File: src/rtl/vga_frame_monitor_if.sv
// Pixel-stream bundle carried between draw stages and toward the VGA pins.
interface vga_if;
    logic [10:0] hcount;
    logic [10:0] vcount;
    logic        hsync;
    logic        vsync;
    logic        hblnk;
    logic        vblnk;
    logic [11:0] rgb;

    modport in  (input  hcount, vcount, hsync, vsync, hblnk, vblnk, rgb);
    modport out (output hcount, vcount, hsync, vsync, hblnk, vblnk, rgb);
endinterface

File: src/rtl/vga_frame_monitor.sv
// Passive per-frame monitor of a vga_if stream: geometry check, rgb checksum and
// an optional colour probe enabled by the VGA_MON_PROBE_EN macro.
module vga_frame_monitor #(
    parameter int unsigned H_ACTIVE = 800,
    parameter int unsigned V_ACTIVE = 600,
    parameter int unsigned PROBE_X  = 400,
    parameter int unsigned PROBE_Y  = 300
) (
    input  logic        clk,
    input  logic        rst,
    vga_if.in           vga_in,
    output logic        frame_done,
    output logic [15:0] frame_sum,
    output logic [10:0] line_count,
    output logic        frame_ok,
    output logic        err_sticky,
    output logic [11:0] probe_rgb,
    output logic [15:0] frame_count
);
    localparam int unsigned CW = 11;
    localparam int unsigned SW = 16;
    localparam int unsigned RW = 12;
    localparam logic [CW-1:0] CNT_MAX = '1;

    typedef enum logic [1:0] {SYNC, ACTIVE, BLANK} state_t;

    state_t        state;
    logic          s_hblnk, s_vblnk, p_hblnk, p_vblnk;
    logic [RW-1:0] s_rgb;
    logic [SW-1:0] acc_sum;
    logic [CW-1:0] pix_cnt, line_cnt;
    logic          err;
    logic          unused_in;

    logic          active_pix, v_fall, v_rise, h_rise, line_evt;
    logic          frame_start, frame_end;
    logic [CW-1:0] line_cnt_nx;
    logic          err_nx, ok_nx;

    // Sample stage plus one-cycle history for edge detection
    always_ff @(posedge clk or posedge rst) begin
        if (rst) begin
            s_hblnk <= 1'b0;
            s_vblnk <= 1'b0;
            p_hblnk <= 1'b0;
            p_vblnk <= 1'b0;
            s_rgb   <= '0;
        end else begin
            s_hblnk <= vga_in.hblnk;
            s_vblnk <= vga_in.vblnk;
            p_hblnk <= s_hblnk;
            p_vblnk <= s_vblnk;
            s_rgb   <= vga_in.rgb;
        end
    end

    // Line closure is folded in before publish so a line ending with vblnk still counts
    always_comb begin
        active_pix  = !s_hblnk && !s_vblnk;
        v_fall      = p_vblnk && !s_vblnk;
        v_rise      = !p_vblnk && s_vblnk;
        h_rise      = !p_hblnk && s_hblnk;
        line_evt    = h_rise && (!s_vblnk || v_rise);
        frame_start = (state != ACTIVE) && v_fall;
        frame_end   = (state == ACTIVE) && v_rise;
        line_cnt_nx = line_cnt;
        err_nx      = err;
        if (line_evt) begin
            if (pix_cnt != '0 && line_cnt != CNT_MAX)
                line_cnt_nx = line_cnt + 1'b1;
            if (pix_cnt != CW'(H_ACTIVE))
                err_nx = 1'b1;
        end
        ok_nx = !err_nx && (line_cnt_nx == CW'(V_ACTIVE));
    end

    always_ff @(posedge clk or posedge rst) begin
        if (rst) begin
            state       <= SYNC;
            acc_sum     <= '0;
            pix_cnt     <= '0;
            line_cnt    <= '0;
            err         <= 1'b0;
            frame_done  <= 1'b0;
            frame_sum   <= '0;
            line_count  <= '0;
            frame_ok    <= 1'b0;
            err_sticky  <= 1'b0;
            frame_count <= '0;
        end else begin
            frame_done <= 1'b0;
            case (state)
                SYNC, BLANK: begin
                    // The first pixel of a frame arrives together with the vblnk fall
                    if (v_fall) begin
                        state    <= ACTIVE;
                        acc_sum  <= active_pix ? SW'(s_rgb) : '0;
                        pix_cnt  <= CW'(active_pix);
                        line_cnt <= '0;
                        err      <= 1'b0;
                    end
                end
                ACTIVE: begin
                    if (active_pix) begin
                        acc_sum <= acc_sum + SW'(s_rgb);
                        if (pix_cnt != CNT_MAX)
                            pix_cnt <= pix_cnt + 1'b1;
                    end
                    if (line_evt)
                        pix_cnt <= '0;
                    line_cnt <= line_cnt_nx;
                    err      <= err_nx;
                    if (v_rise) begin
                        state       <= BLANK;
                        frame_done  <= 1'b1;
                        frame_sum   <= acc_sum;
                        line_count  <= line_cnt_nx;
                        frame_ok    <= ok_nx;
                        err_sticky  <= err_sticky | !ok_nx;
                        frame_count <= frame_count + 1'b1;
                    end
                end
                default: state <= SYNC;
            endcase
        end
    end

`ifdef VGA_MON_PROBE_EN
    logic [CW-1:0] s_hcount, s_vcount;
    logic [RW-1:0] probe_hold;
    logic          probe_hit;

    assign unused_in = ^{vga_in.hsync, vga_in.vsync};
    assign probe_hit = active_pix && (s_hcount == CW'(PROBE_X)) && (s_vcount == CW'(PROBE_Y));

    // Probe colour is held through the frame and published with the other results
    always_ff @(posedge clk or posedge rst) begin
        if (rst) begin
            s_hcount   <= '0;
            s_vcount   <= '0;
            probe_hold <= '0;
            probe_rgb  <= '0;
        end else begin
            s_hcount <= vga_in.hcount;
            s_vcount <= vga_in.vcount;
            if (frame_start)
                probe_hold <= probe_hit ? s_rgb : '0;
            else if (state == ACTIVE && probe_hit)
                probe_hold <= s_rgb;
            if (frame_end)
                probe_rgb <= probe_hold;
        end
    end
`else
    assign unused_in = ^{vga_in.hsync, vga_in.vsync, vga_in.hcount, vga_in.vcount};
    assign probe_rgb = '0;
`endif

endmodule

File: src/flat_wrapper.sv
// flat-port wrapper written by rule: the top's interface ports become plain ports
module vga_frame_monitor_flat 
#(
    parameter int unsigned H_ACTIVE = 800,
    parameter int unsigned V_ACTIVE = 600,
    parameter int unsigned PROBE_X  = 400,
    parameter int unsigned PROBE_Y  = 300
)
  (clk, rst, frame_done, frame_sum, line_count, frame_ok, err_sticky, probe_rgb, frame_count, vga_in_hcount, vga_in_vcount, vga_in_hsync, vga_in_vsync, vga_in_hblnk, vga_in_vblnk, vga_in_rgb);
  vga_if vga_in_i ();
  input  logic clk;
  input  logic rst;
  output logic frame_done;
  output logic [15:0] frame_sum;
  output logic [10:0] line_count;
  output logic frame_ok;
  output logic err_sticky;
  output logic [11:0] probe_rgb;
  output logic [15:0] frame_count;
  input wire logic [$bits(vga_in_i.hcount)-1:0] vga_in_hcount;
  input wire logic [$bits(vga_in_i.vcount)-1:0] vga_in_vcount;
  input wire logic [$bits(vga_in_i.hsync)-1:0] vga_in_hsync;
  input wire logic [$bits(vga_in_i.vsync)-1:0] vga_in_vsync;
  input wire logic [$bits(vga_in_i.hblnk)-1:0] vga_in_hblnk;
  input wire logic [$bits(vga_in_i.vblnk)-1:0] vga_in_vblnk;
  input wire logic [$bits(vga_in_i.rgb)-1:0] vga_in_rgb;
  assign vga_in_i.hcount = vga_in_hcount;
  assign vga_in_i.vcount = vga_in_vcount;
  assign vga_in_i.hsync = vga_in_hsync;
  assign vga_in_i.vsync = vga_in_vsync;
  assign vga_in_i.hblnk = vga_in_hblnk;
  assign vga_in_i.vblnk = vga_in_vblnk;
  assign vga_in_i.rgb = vga_in_rgb;
  vga_frame_monitor #(.H_ACTIVE(H_ACTIVE), .V_ACTIVE(V_ACTIVE), .PROBE_X(PROBE_X), .PROBE_Y(PROBE_Y)) u_core (.clk(clk), .rst(rst), .vga_in(vga_in_i), .frame_done(frame_done), .frame_sum(frame_sum), .line_count(line_count), .frame_ok(frame_ok), .err_sticky(err_sticky), .probe_rgb(probe_rgb), .frame_count(frame_count));
endmodule
File: config.mk
export PLATFORM = ihp-sg13g2
export DESIGN_NAME = vga_frame_monitor_flat
export DESIGN_NICKNAME = d
export VERILOG_FILES = /design/src/rtl/vga_frame_monitor_if.sv /design/src/rtl/vga_frame_monitor.sv /design/src/flat_wrapper.sv
export SDC_FILE = /design/constraint.sdc
export NUM_CORES = 1
export LEC_CHECK = 0
export BUFFER_PORTS_ARGS = -buffer_cell sg13g2_buf_1
export CAP_MARGIN = 25
export CORE_AREA = 18 18 144 147
export CTS_BUF_LIST = sg13g2_buf_4
export DETAILED_ROUTE_END_ITERATION = 6
export DIE_AREA = 0 0 162 165
export GPL_TIMING_DRIVEN = 0
export PLACE_DENSITY = 0.9
export SLEW_MARGIN = 10
export SYNTH_ARGS = -nofsm -noshare
export SYNTH_HDL_FRONTEND = slang
export SYNTH_SLANG_ARGS = --single-unit
File: constraint.sdc
create_clock -name clk -period 5 [get_ports clk]
set_input_delay 1.25 -clock clk [delete_from_list [all_inputs] [get_ports clk]]
set_output_delay 1.25 -clock clk [all_outputs]
set_load 0.01 [all_outputs]
==> results.cfg, run 1 <==
[placed_design]
dpl.hpwl_microns = 12990
port_buffers = 61
place_area_sq_um = 10360
gp_congestion = 0.4780

[clock_tree]
clk_pin_slew_ns = 0.05
clockRootBuffer = buf_4
cts_buffer_depth = 2
postCtsSetupRepairBufs = 0
numCtsBuffers = 17
ctsResizeCount = 0
clk_latency_ns = 0.29
clkSinkCount = 103
cts_tree = done
htree_levels = 4
ctsHoldBuffers = 0

[synthesis]
yosys.area_share.xor_xnor = 0.06213
synth_top_area_cell = dfrbpq_1
synthMuxAreaShare = 0.03409
ys_ff_latch = 103
synth.yosys.seq_area_share = 0.5267
ys_top_cells_by_area = dfrbpq_1 53%, o21ai_1 4.9%, nand2_1 4.0%
synth-compound-area-share = 0.1261
synth_comb_area_leader = simple AND/OR/NAND/NOR gates
synth_cell_types = 35
synthesis.area_sq_um = 9580
syn_inst = 561
synth_simple_gate_area_frac = 0.1792
yosysWarnings = 1
syn_area_per_cell_sq_um = 17.08
synth_top_flop_cell = dfrbpq_1
synth_top_area_share = 0.5267

[timing]
setup_violations = 0
finClkSkew_ns = 0.006645
fin_crit_ns = 2.195
rsz0062_at_grt = no
final-max-slew-violation-count = 0
finalSetupTns_ns = 0
fin_crit_sh = 0.4390
slew_headroom = 0.8293
finalHoldViolCount = 0
drv_fanout = 1
tightest_slew_ns = 0.4280
max_freq_ghz = 0.4556

[detailed_routing]
route.detailed.drc = 0
drt_iter0_drc = 261
via_per_inst = 6.102
metal4_length_microns = 688
vias = 4241
firstDrtPassIters = 4
wl_per_cell_microns = 23.85
antenna_left = 0
wl_metal3_microns = 6926
drt-total-wl_microns = 16580
metal2_length_microns = 8944

[final_layout]
post-route-util = 0.6795
nNetsFinal = 728
fillers = 749
antennaDiodeCount = 0
area_delta_synth_final_pct = 11.27
fin_area_sq_um = 10660
layout-drive-gt1-share = 0.06043

[run_status]
violations = max-fanout violations
run_status = finished, violations left

[critical_path]
worstPathMaxFanout = 8
worstSetupEndpointType = flip-flop
slowest_stage = nand4_1
setup.worst_path.start_class = flip-flop
crit_required_ns = 5.18
reg2reg_from = u_core.line_cnt[7]$_DFFE_PP0P_
cpPeakStageDelay_ns = 0.21
cp.arrival_ns = 2.38
crit_top_cell = buf_4
worstSetupPathType = reg -> reg
startpoint = u_core.line_cnt[7]$_DFFE_PP0P_
crit_chain = buf_4 -> buf_1 -> nand4_1 -> nor3_1 -> a221oi_1 -> buf_4 -> and3_1 -> buf_4 -> and3_1 -> buf_2 -> and2_1 -> buf_4 -> nand2_1 -> xor2_1 -> nand4_1 -> a21o_1

[floorplanning]
num_rows = 33
dieArea_sq_um = 26730
nWellTaps = 0
die_w_microns = 162
initial_core_util = 0.6107
fp.coreArea_sq_um = 15690
boundaryPins = 98
die_h_microns = 165

[global_route]
track_usage = 0.08846
grt-ovfl-total = 0
antenna_found_initial = 0
grt_max_degree = 17
grt_first_pass_wirelength_microns = 27480
grt_pass1_vias = 4331

[run]
drv_cap = 0

[pwr]
power_density_nw_per_um2 = 217.7
leakage_nw = 368.5
vdd.ir_drop.worst_mv = 3.628

[worst_hold_path]
hp-class = reg -> reg
worstHoldStart = u_core.s_vblnk$_DFF_PP0_
## Yosys cell counts (3+ instances only)
cell type	count
and2_2	3
or3_1	3
nand2_1	53
o21ai_1	52
and2_1	12
a221oi_1	9
a21oi_1	17
buf_2	8
a21o_1	21
buf_4	6
inv_1	31
dfrbpq_1	103
nor2b_1	4
nor2_1	40
nor3_1	18
a22oi_1	17
xor2_1	19
mux2_1	18
or2_1	7
nand4_1	9
nand3_1	12
and4_1	4
xnor2_1	22
nand2b_1	9
nor4_1	7
buf_1	42
## stage by stage
step	hold slack (ns)	instances	total power, W	setup slack, ns
finish	0.2264	695	0.002321	2.805
floorplan	0.2108	572	0.001838	1.770
detailed placement	0.2165	669	0.002024	2.669
global route	0.2414	695	0.002447	2.664
global placement	0.2165	633	0.001975	1.153
CTS	0.2299	695	0.002326	2.779
## critical path: cells and delay by family (launching register included)
kind / cells / cell delay [ns]
simple gates: 7 / 0.76
buf+inv: 6 / 0.66
compound gates: 2 / 0.34
flops: 1 / 0.18
xor+xnor: 1 / 0.13
## logic make-up after synthesis
family	count (synthesis)
AOI/OAI and AO/OA	116
xor gates and xnor gates	41
buffers and inverters	89
DFF	103
muxes	18
other	1
and+or+nand+nor	193
## state kept, by name, indices dropped and copies added (netlist names)
register            flops
u_core.err              1
u_core.pix_cnt         11
u_core.line_count      11
u_core.line_cnt        11
u_core.p_vblnk          1
u_core.p_hblnk          1
u_core.s_vblnk          1
u_core.frame_done       1
u_core.frame_count     16
u_core.s_rgb           12
u_core.frame_sum       16
u_core.state            2
u_core.err_sticky       1
u_core.frame_ok         1
u_core.acc_sum         16
u_core.s_hblnk          1
## path summary, 6_finish.rpt
kind / to / slack (ns) / cells past startpoint
min in group asynchronous: u_core.line_count[3]$_DFFE_PP0P_ / 1.41 / 3
worst min register to register: u_core.p_vblnk$_DFF_PP0_ / 0.23 / 0
worst max register to register: u_core.err_sticky$_DFFE_PP0P_ / 2.81 / 16
worst min-delay path: u_core.p_vblnk$_DFF_PP0_ / 0.23 / 0
worst max-delay path: u_core.err_sticky$_DFFE_PP0P_ / 2.81 / 16
max in group asynchronous: u_core.acc_sum[2]$_DFFE_PP0P_ / 2.99 / 6
## per-layer routing
| layer | vias to the layer above | GRT usage | share of wire |
|---|---|---|---|
| Metal1 | 2211 | - | - |
| Metal2 | 1900 | 0.2393 | 0.54 |
| Metal3 | 128 | 0.1271 | 0.42 |
| Metal4 | 2 | 0.002083 | 0.042 |
| Metal5 | - | 0 | 0.0011 |
## final cells by class
cell class	count	area [sq um]	area share
tie cells	12	87.09	0.008170
clock inverters	9	48.99	0.004596
inverters	31	168.7	0.01583
repair buffers	97	704.0	0.06604
plain buffers	58	511.7	0.04800
clock buffers	17	246.8	0.02315
flip-flops and latches	103	5046	0.4734
multi-input cells	368	3847	0.3609
## cell usage in the layout (no fill, tap or decap), types with 17 or more instances in the layout
master / instances
a22oi_1: 17
a21oi_1: 17
dfrbpq_1: 103
nand2_1: 53
xnor2_1: 22
nor2_1: 40
buf_4: 23
mux2_1: 18
xor2_1: 19
buf_1: 139
inv_1: 40
o21ai_1: 52
a21o_1: 21
nor3_1: 18
## where the power goes
group	switching, W	total [W]	internal, W
registers	0.0000604	0.00137	0.00131
logic	0.000373	0.000642	0.000269
clock network	0.000175	0.000306	0.000130
No activity file was read; power rests on OpenSTA's default activity.
==> run 2, diff against run 1 <==
--- a/config.mk
+++ b/config.mk
@@ -7,12 +7,12 @@
 export LEC_CHECK = 0
 export BUFFER_PORTS_ARGS = -buffer_cell sg13g2_buf_1
 export CAP_MARGIN = 25
-export CORE_AREA = 18 18 144 147
+export CORE_AREA = 18 18 148 151
 export CTS_BUF_LIST = sg13g2_buf_4
 export DETAILED_ROUTE_END_ITERATION = 6
-export DIE_AREA = 0 0 162 165
+export DIE_AREA = 0 0 166 169
 export GPL_TIMING_DRIVEN = 0
-export PLACE_DENSITY = 0.9
+export PLACE_DENSITY = 0.85
 export SLEW_MARGIN = 10
 export SYNTH_ARGS = -nofsm -noshare
 export SYNTH_HDL_FRONTEND = slang
==> constraint.sdc (replaced) <==
create_clock -name clk -period 2.3 [get_ports clk]
set_input_delay 0.575 -clock clk [delete_from_list [all_inputs] [get_ports clk]]
set_output_delay 0.575 -clock clk [all_outputs]
set_load 0.01 [all_outputs]
==> results.cfg, run 2 (synthesis results as in run 1) <==
[critical_path]
rr_worst_depth = 17
setup.worst_path.start_class = flip-flop
startpoint = u_core.line_cnt[7]$_DFFE_PP0P_
crit_required_ns = 2.47
worstSetupPathType = reg -> reg
crit_top_cell = buf_4
endpoint = u_core.err_sticky$_DFFE_PP0P_
slowest_stage = dfrbpq_1
crit_chain = buf_4 -> buf_1 -> nand4_1 -> nor3_2 -> a221oi_1 -> buf_4 -> and3_1 -> buf_4 -> and3_1 -> buf_2 -> and2_1 -> buf_4 -> nand2_1 -> xor2_1 -> nand4_1 -> buf_2 -> a21o_1
reg2reg_from = u_core.line_cnt[7]$_DFFE_PP0P_
cpPeakStageDelay_ns = 0.18
worstPathMaxFanout = 8
cp.arrival_ns = 2.32
cp.buffers_inverters = 7
r2r_slack_ns = 0.16
cp.depth = 17
worstSetupEndpointType = flip-flop
r2r_end = u_core.err_sticky$_DFFE_PP0P_
crit_family = buffers and inverters

[clock_tree]
cts_buffer_depth = 2
numCtsBuffers = 17
clk_latency_ns = 0.29
clockRootBuffer = buf_4
clkSinkCount = 103
htree_levels = 4
ctsHoldBuffers = 0
clk_pin_slew_ns = 0.05
cts_tree = done

[final_layout]
layout_common_cells = 142 x buf_1, 103 x dfrbpq_1, 53 x nand2_1
nNetsFinal = 733
top_regs = u_core.acc_sum (16), u_core.frame_count (16), u_core.frame_sum (16)
layout-drive-gt1-share = 0.06571
fillers = 821
antennaDiodeCount = 0
final_common_cell = buf_1
fin_area_sq_um = 10710
area_delta_synth_final_pct = 11.78

[timing]
drv_fanout = 1
fin_crit_sh = 0.9311
finalHoldViolCount = 0
rsz0062_at_grt = no
setup_violations = 0
slew_headroom = 0.8393
tightest_slew_ns = 0.4029
finalSetupTns_ns = 0
final-max-slew-violation-count = 0
max_freq_ghz = 0.4669
final.setup.worst_slack_ns = 0.1584
finClkSkew_ns = 0.007087
fin_crit_ns = 2.142

[detailed_routing]
firstDrtPassIters = 4
antenna_left = 0
vias = 4253
drt_iter0_drc = 322
via_per_inst = 6.076
route.detailed.drc = 0
drt-total-wl_microns = 16590
wl_per_cell_microns = 23.70

[run]
drv_cap = 0

[run_status]
violations = max-fanout violations
run_status = finished, violations left

[placed_design]
gp_congestion = 0.4930
dpl.hpwl_microns = 12940
place_area_sq_um = 10370
port_buffers = 61
post-place-ws_ns = 0.08260

[floorplanning]
boundaryPins = 98
num_rows = 34
die_w_microns = 166
nWellTaps = 0
initial_core_util = 0.5752
dieArea_sq_um = 28050
fp.coreArea_sq_um = 16660
die_h_microns = 169

[pwr]
power_density_nw_per_um2 = 470.2
vdd.ir_drop.worst_mv = 11.43
leakage_nw = 427.1

[global_route]
antenna_found_initial = 0
grt_pass1_vias = 4293
grt_max_degree = 17
grt_first_pass_wirelength_microns = 26990
grt-ovfl-total = 0
track_usage = 0.08143

[worst_hold_path]
hp-class = reg -> reg
-- run 2: cell count changes in the layout (fill, tap and decap cells not counted) --
cell and delta:
inv_1 -1, nor3_1 -1, nor3_2 +1, buf_2 +2
inv_2 +1, buf_1 +3
-- run 2: area by class of cell --
class,instances,area (sq um),share of cell area
Timing Repair Buffer,102,743.9,0.06947
Multi-Input combinational cell,368,3854,0.3599
Clock inverter,9,48.99,0.004575
Tie cell,12,87.09,0.008133
Sequential cell,103,5046,0.4712
Inverter,31,170.6,0.01593
Buffer,58,511.7,0.04778
Clock buffer,17,246.8,0.02304
-- run 2: layer usage --
| layer | GRT usage | vias up | routed length [microns] |
|---|---|---|---|
| Metal1 | - | 2222 | - |
| Metal2 | 0.2187 | 1901 | 8810 |
| Metal3 | 0.1201 | 127 | 7157 |
| Metal4 | 0 | 3 | 606 |
| Metal5 | 0 | - | 18 |
-- run 2: per-stage QoR --
step / hold WS [ns] / total power [W] / util / cells
2_1_floorplan: 0.2108 / 0.003987 / - / 572
3_3_place_gp: 0.2166 / 0.004290 / 0.6066 / 633
3_5_place_dp: 0.2205 / 0.004398 / 0.6223 / 669
4_1_cts: 0.2317 / 0.005058 / 0.6401 / 695
5_1_grt: 0.2515 / 0.005309 / 0.6429 / 700
6_report: 0.2327 / 0.005035 / 0.6429 / 700
-- run 2: worst min-delay path by stage --
| stage | startpoint | slack, ns | end | cells past startpoint |
|---|---|---|---|---|
| after floorplan | u_core.s_hblnk$_DFF_PP0_ | 0.21 | u_core.p_hblnk$_DFF_PP0_ | 0 |
| after global placement | u_core.s_vblnk$_DFF_PP0_ | 0.22 | u_core.p_vblnk$_DFF_PP0_ | 0 |
| after detailed placement | u_core.s_vblnk$_DFF_PP0_ | 0.22 | u_core.p_vblnk$_DFF_PP0_ | 0 |
| after CTS | u_core.s_vblnk$_DFF_PP0_ | 0.23 | u_core.p_vblnk$_DFF_PP0_ | 0 |
| after global routing | u_core.s_vblnk$_DFF_PP0_ | 0.25 | u_core.p_vblnk$_DFF_PP0_ | 0 |
| final | u_core.s_vblnk$_DFF_PP0_ | 0.23 | u_core.p_vblnk$_DFF_PP0_ | 0 |
-- run 2: timing repair --
action,in CTS,in global routing
resized for setup,0,1
setup buffers,0,5
setup endpoints to repair,0,5
-- run 2: report_power, final --
part / total, W / switching (W) / internal (W)
combinational: 0.00139 / 0.000801 / 0.000585
sequential: 0.00298 / 0.000128 / 0.00285
clock: 0.000666 / 0.000383 / 0.000282
-- run 2: worst register-to-register path, stage delays in order (launching register included) --
cell and delay (ns):
dfrbpq_1 0.18, buf_4 0.07, buf_1 0.13, nand4_1 0.09
nor3_2 0.05, a221oi_1 0.16, buf_4 0.15, and3_1 0.13
buf_4 0.10, and3_1 0.12, buf_2 0.09, and2_1 0.09
buf_4 0.10, nand2_1 0.08, xor2_1 0.12, nand4_1 0.13
buf_2 0.12, a21o_1 0.11
==> run 3, diff against run 2 <==
--- a/config.mk
+++ b/config.mk
@@ -5,12 +5,13 @@
 export SDC_FILE = /design/constraint.sdc
 export NUM_CORES = 1
 export LEC_CHECK = 0
+export ABC_AREA = 1
 export BUFFER_PORTS_ARGS = -buffer_cell sg13g2_buf_1
 export CAP_MARGIN = 25
-export CORE_AREA = 18 18 148 151
+export CORE_AREA = 18 18 144 147
 export CTS_BUF_LIST = sg13g2_buf_4
 export DETAILED_ROUTE_END_ITERATION = 6
-export DIE_AREA = 0 0 166 169
+export DIE_AREA = 0 0 162 165
 export GPL_TIMING_DRIVEN = 0
 export PLACE_DENSITY = 0.85
 export SLEW_MARGIN = 10
==> results.cfg, run 3 <==
[floorplanning]
boundaryPins = 98
die_w_microns = 162
num_rows = 33
dieArea_sq_um = 26730
nWellTaps = 0
fp.coreArea_sq_um = 15690
die_h_microns = 165
initial_core_util = 0.5642

[synthesis]
ys_top_cells_by_area = dfrbpq_1 57%, nand2_1 6.1%, nor2_1 5.0%
synth_cell_types = 31
synth.yosys.seq_area_share = 0.5701
synthesis.area_sq_um = 8851
syn_area_per_cell_sq_um = 16.12
syn_inst = 549
synth_most_common_cell = dfrbpq_1
synth_top_flop_cell = dfrbpq_1
synth_top_area_cell = dfrbpq_1
synth_top_area_share = 0.5701
yosysWarnings = 1
ys_top_cells_by_count = 103 x dfrbpq_1, 74 x nand2_1, 73 x inv_1
ys_ff_latch = 103

[timing]
rsz0062_at_grt = no
max_freq_ghz = 0.4766
finalHoldViolCount = 0
final-max-slew-violation-count = 0
tightest_slew_ns = 0.2720
final.setup.worst_slack_ns = 0.2019
fin_crit_ns = 2.098
slew_headroom = 0.8915
fin_crit_sh = 0.9122
whs_ns = 0.2393
drv_fanout = 1
setup_violations = 0
finClkSkew_ns = 0.006850
finalSetupTns_ns = 0

[global_route]
grt_pass1_vias = 4129
track_usage = 0.08614
grt_first_pass_wirelength_microns = 26550
grt_max_degree = 17
antenna_found_initial = 0
grt-ovfl-total = 0

[final_layout]
antennaDiodeCount = 0
top_regs = u_core.acc_sum (16), u_core.frame_count (16), u_core.frame_sum (16)
nNetsFinal = 715
layout_common_cells = 114 x buf_1, 103 x dfrbpq_1, 81 x inv_1
final_cells = 682
fin_area_sq_um = 9930
layout-drive-gt1-share = 0.07918
area_delta_synth_final_pct = 12.20
final_common_cell = buf_1

[placed_design]
port_buffers = 61
place_area_sq_um = 9615
post-place-ws_ns = 0.08008
placed_cells = 654
dpl.hpwl_microns = 13050
gp_congestion = 0.4879

[detailed_routing]
drt_iter0_drc = 372
firstDrtPassIters = 4
wl_per_cell_microns = 24.13
drt-total-wl_microns = 16450
vias = 4026
antenna_left = 0
via_per_inst = 5.903
route.detailed.drc = 0

[clock_tree]
numCtsBuffers = 17
cts_buffer_depth = 2
htree_levels = 4
clockRootBuffer = buf_4
cts_tree = done
clk_latency_ns = 0.30
clkSinkCount = 103
clk_pin_slew_ns = 0.05

[pwr]
leakage_nw = 405.8
vdd.ir_drop.worst_mv = 6.641
power_density_nw_per_um2 = 469.1
cell_internal_pwr_w = 0.003514
p_sw_frac = 0.2455
pwr-share-comb = 0.208
pwr-share-clk = 0.145
power.switching_w = 0.001144
power.share.sequential = 0.647

[critical_path]
cp.buffers_inverters = 8
cp.arrival_ns = 2.27
slowest_stage = dfrbpq_1
crit_required_ns = 2.47
crit_family = simple AND/OR/NAND/NOR gates
worstSetupPathType = reg -> reg
crit_chain = inv_1 -> nor2_1 -> buf_4 -> buf_2 -> inv_2 -> nor2_1 -> buf_2 -> buf_2 -> inv_2 -> buf_1 -> nor2_2 -> nand3_1 -> nor3_2 -> nand2_1 -> nor2_1 -> nand3_1 -> xnor2_1
worstSetupEndpointType = flip-flop
cpPeakStageDelay_ns = 0.20
setup.worst_path.start_class = flip-flop
worstPathMaxFanout = 8

[run_status]
run_status = finished, violations left
violations = max-fanout violations

[worst_hold_path]
hp-class = reg -> reg

[run]
drv_cap = 0
run 3: final timing paths:
path,start,to,slack (ns),cells past startpoint
min in group asynchronous,rst,u_core.line_count[6]$_DFFE_PP0P_,0.79,4
min,u_core.s_hblnk$_DFF_PP0_,u_core.p_hblnk$_DFF_PP0_,0.24,0
max in group asynchronous,rst,u_core.frame_count[6]$_DFFE_PP0P_,0.96,6
max reg2reg,u_core.state[0]$_DFFE_PP0P_,u_core.frame_count[9]$_DFFE_PP0P_,0.20,17
max,u_core.state[0]$_DFFE_PP0P_,u_core.frame_count[9]$_DFFE_PP0P_,0.20,17
min reg2reg,u_core.s_hblnk$_DFF_PP0_,u_core.p_hblnk$_DFF_PP0_,0.24,0
run 3: area by class of cell:
| type | instances | area, sq um |
|---|---|---|
| clock inverters | 9 | 48.99 |
| clock buffers | 17 | 246.8 |
| multi-input cells | 345 | 3186 |
| repair buffers | 96 | 702.2 |
| fillers | 791 | 5757 |
| inverters | 75 | 413.7 |
| tie cells | 12 | 87.09 |
| plain buffers | 25 | 199.6 |
| flip-flops and latches | 103 | 5046 |
run 3: per-layer routing:
layer	global-route usage	up-vias	wire length, microns
Metal1	-	2082	-
Metal2	0.2235	1814	8495
Metal3	0.1279	130	6997
Metal4	0.006074	0	961
Metal5	0	-	0
run 3: kinds of logic (layout without fill, tap and decap cells):
logic type	count (synthesis)	count (layout)	share of synthesized area
compound gates	90	90	0.09692
simple gates	230	230	0.2200
mux	5	5	0.01025
buf+inv	100	222	0.06909
flops	103	103	0.5701
other cells	1	12	0.0008200
xor+xnor	20	20	0.03280
run 3: power groups by stage:
stage / Combinational, W / Clock (W) / Sequential (W)
floorplan: 0.000609 / 0 / 0.00306
global placement: 0.000883 / 0 / 0.00304
detailed placement: 0.000958 / 0 / 0.00305
CTS: 0.000967 / 0.000682 / 0.00301
global route: 0.00110 / 0.000743 / 0.00304
finish: 0.000970 / 0.000674 / 0.00301
run 3: timing repair:
| item | 4_1_cts | 5_1_grt |
|---|---|---|
| endpoints found under the setup margin | 0 | 3 |
| setup buffers | 0 | 2 |
| resized for setup | 0 | 3 |
| hold buffers | 0 | 0 |
run 3: metrics by stage:
stage,util,total power (W)
final,0.6330,0.004658
after global routing,0.6330,0.004881
after CTS,0.6317,0.004663
after floorplan,-,0.003668
after global placement,0.5976,0.003922
after detailed placement,0.6129,0.004007
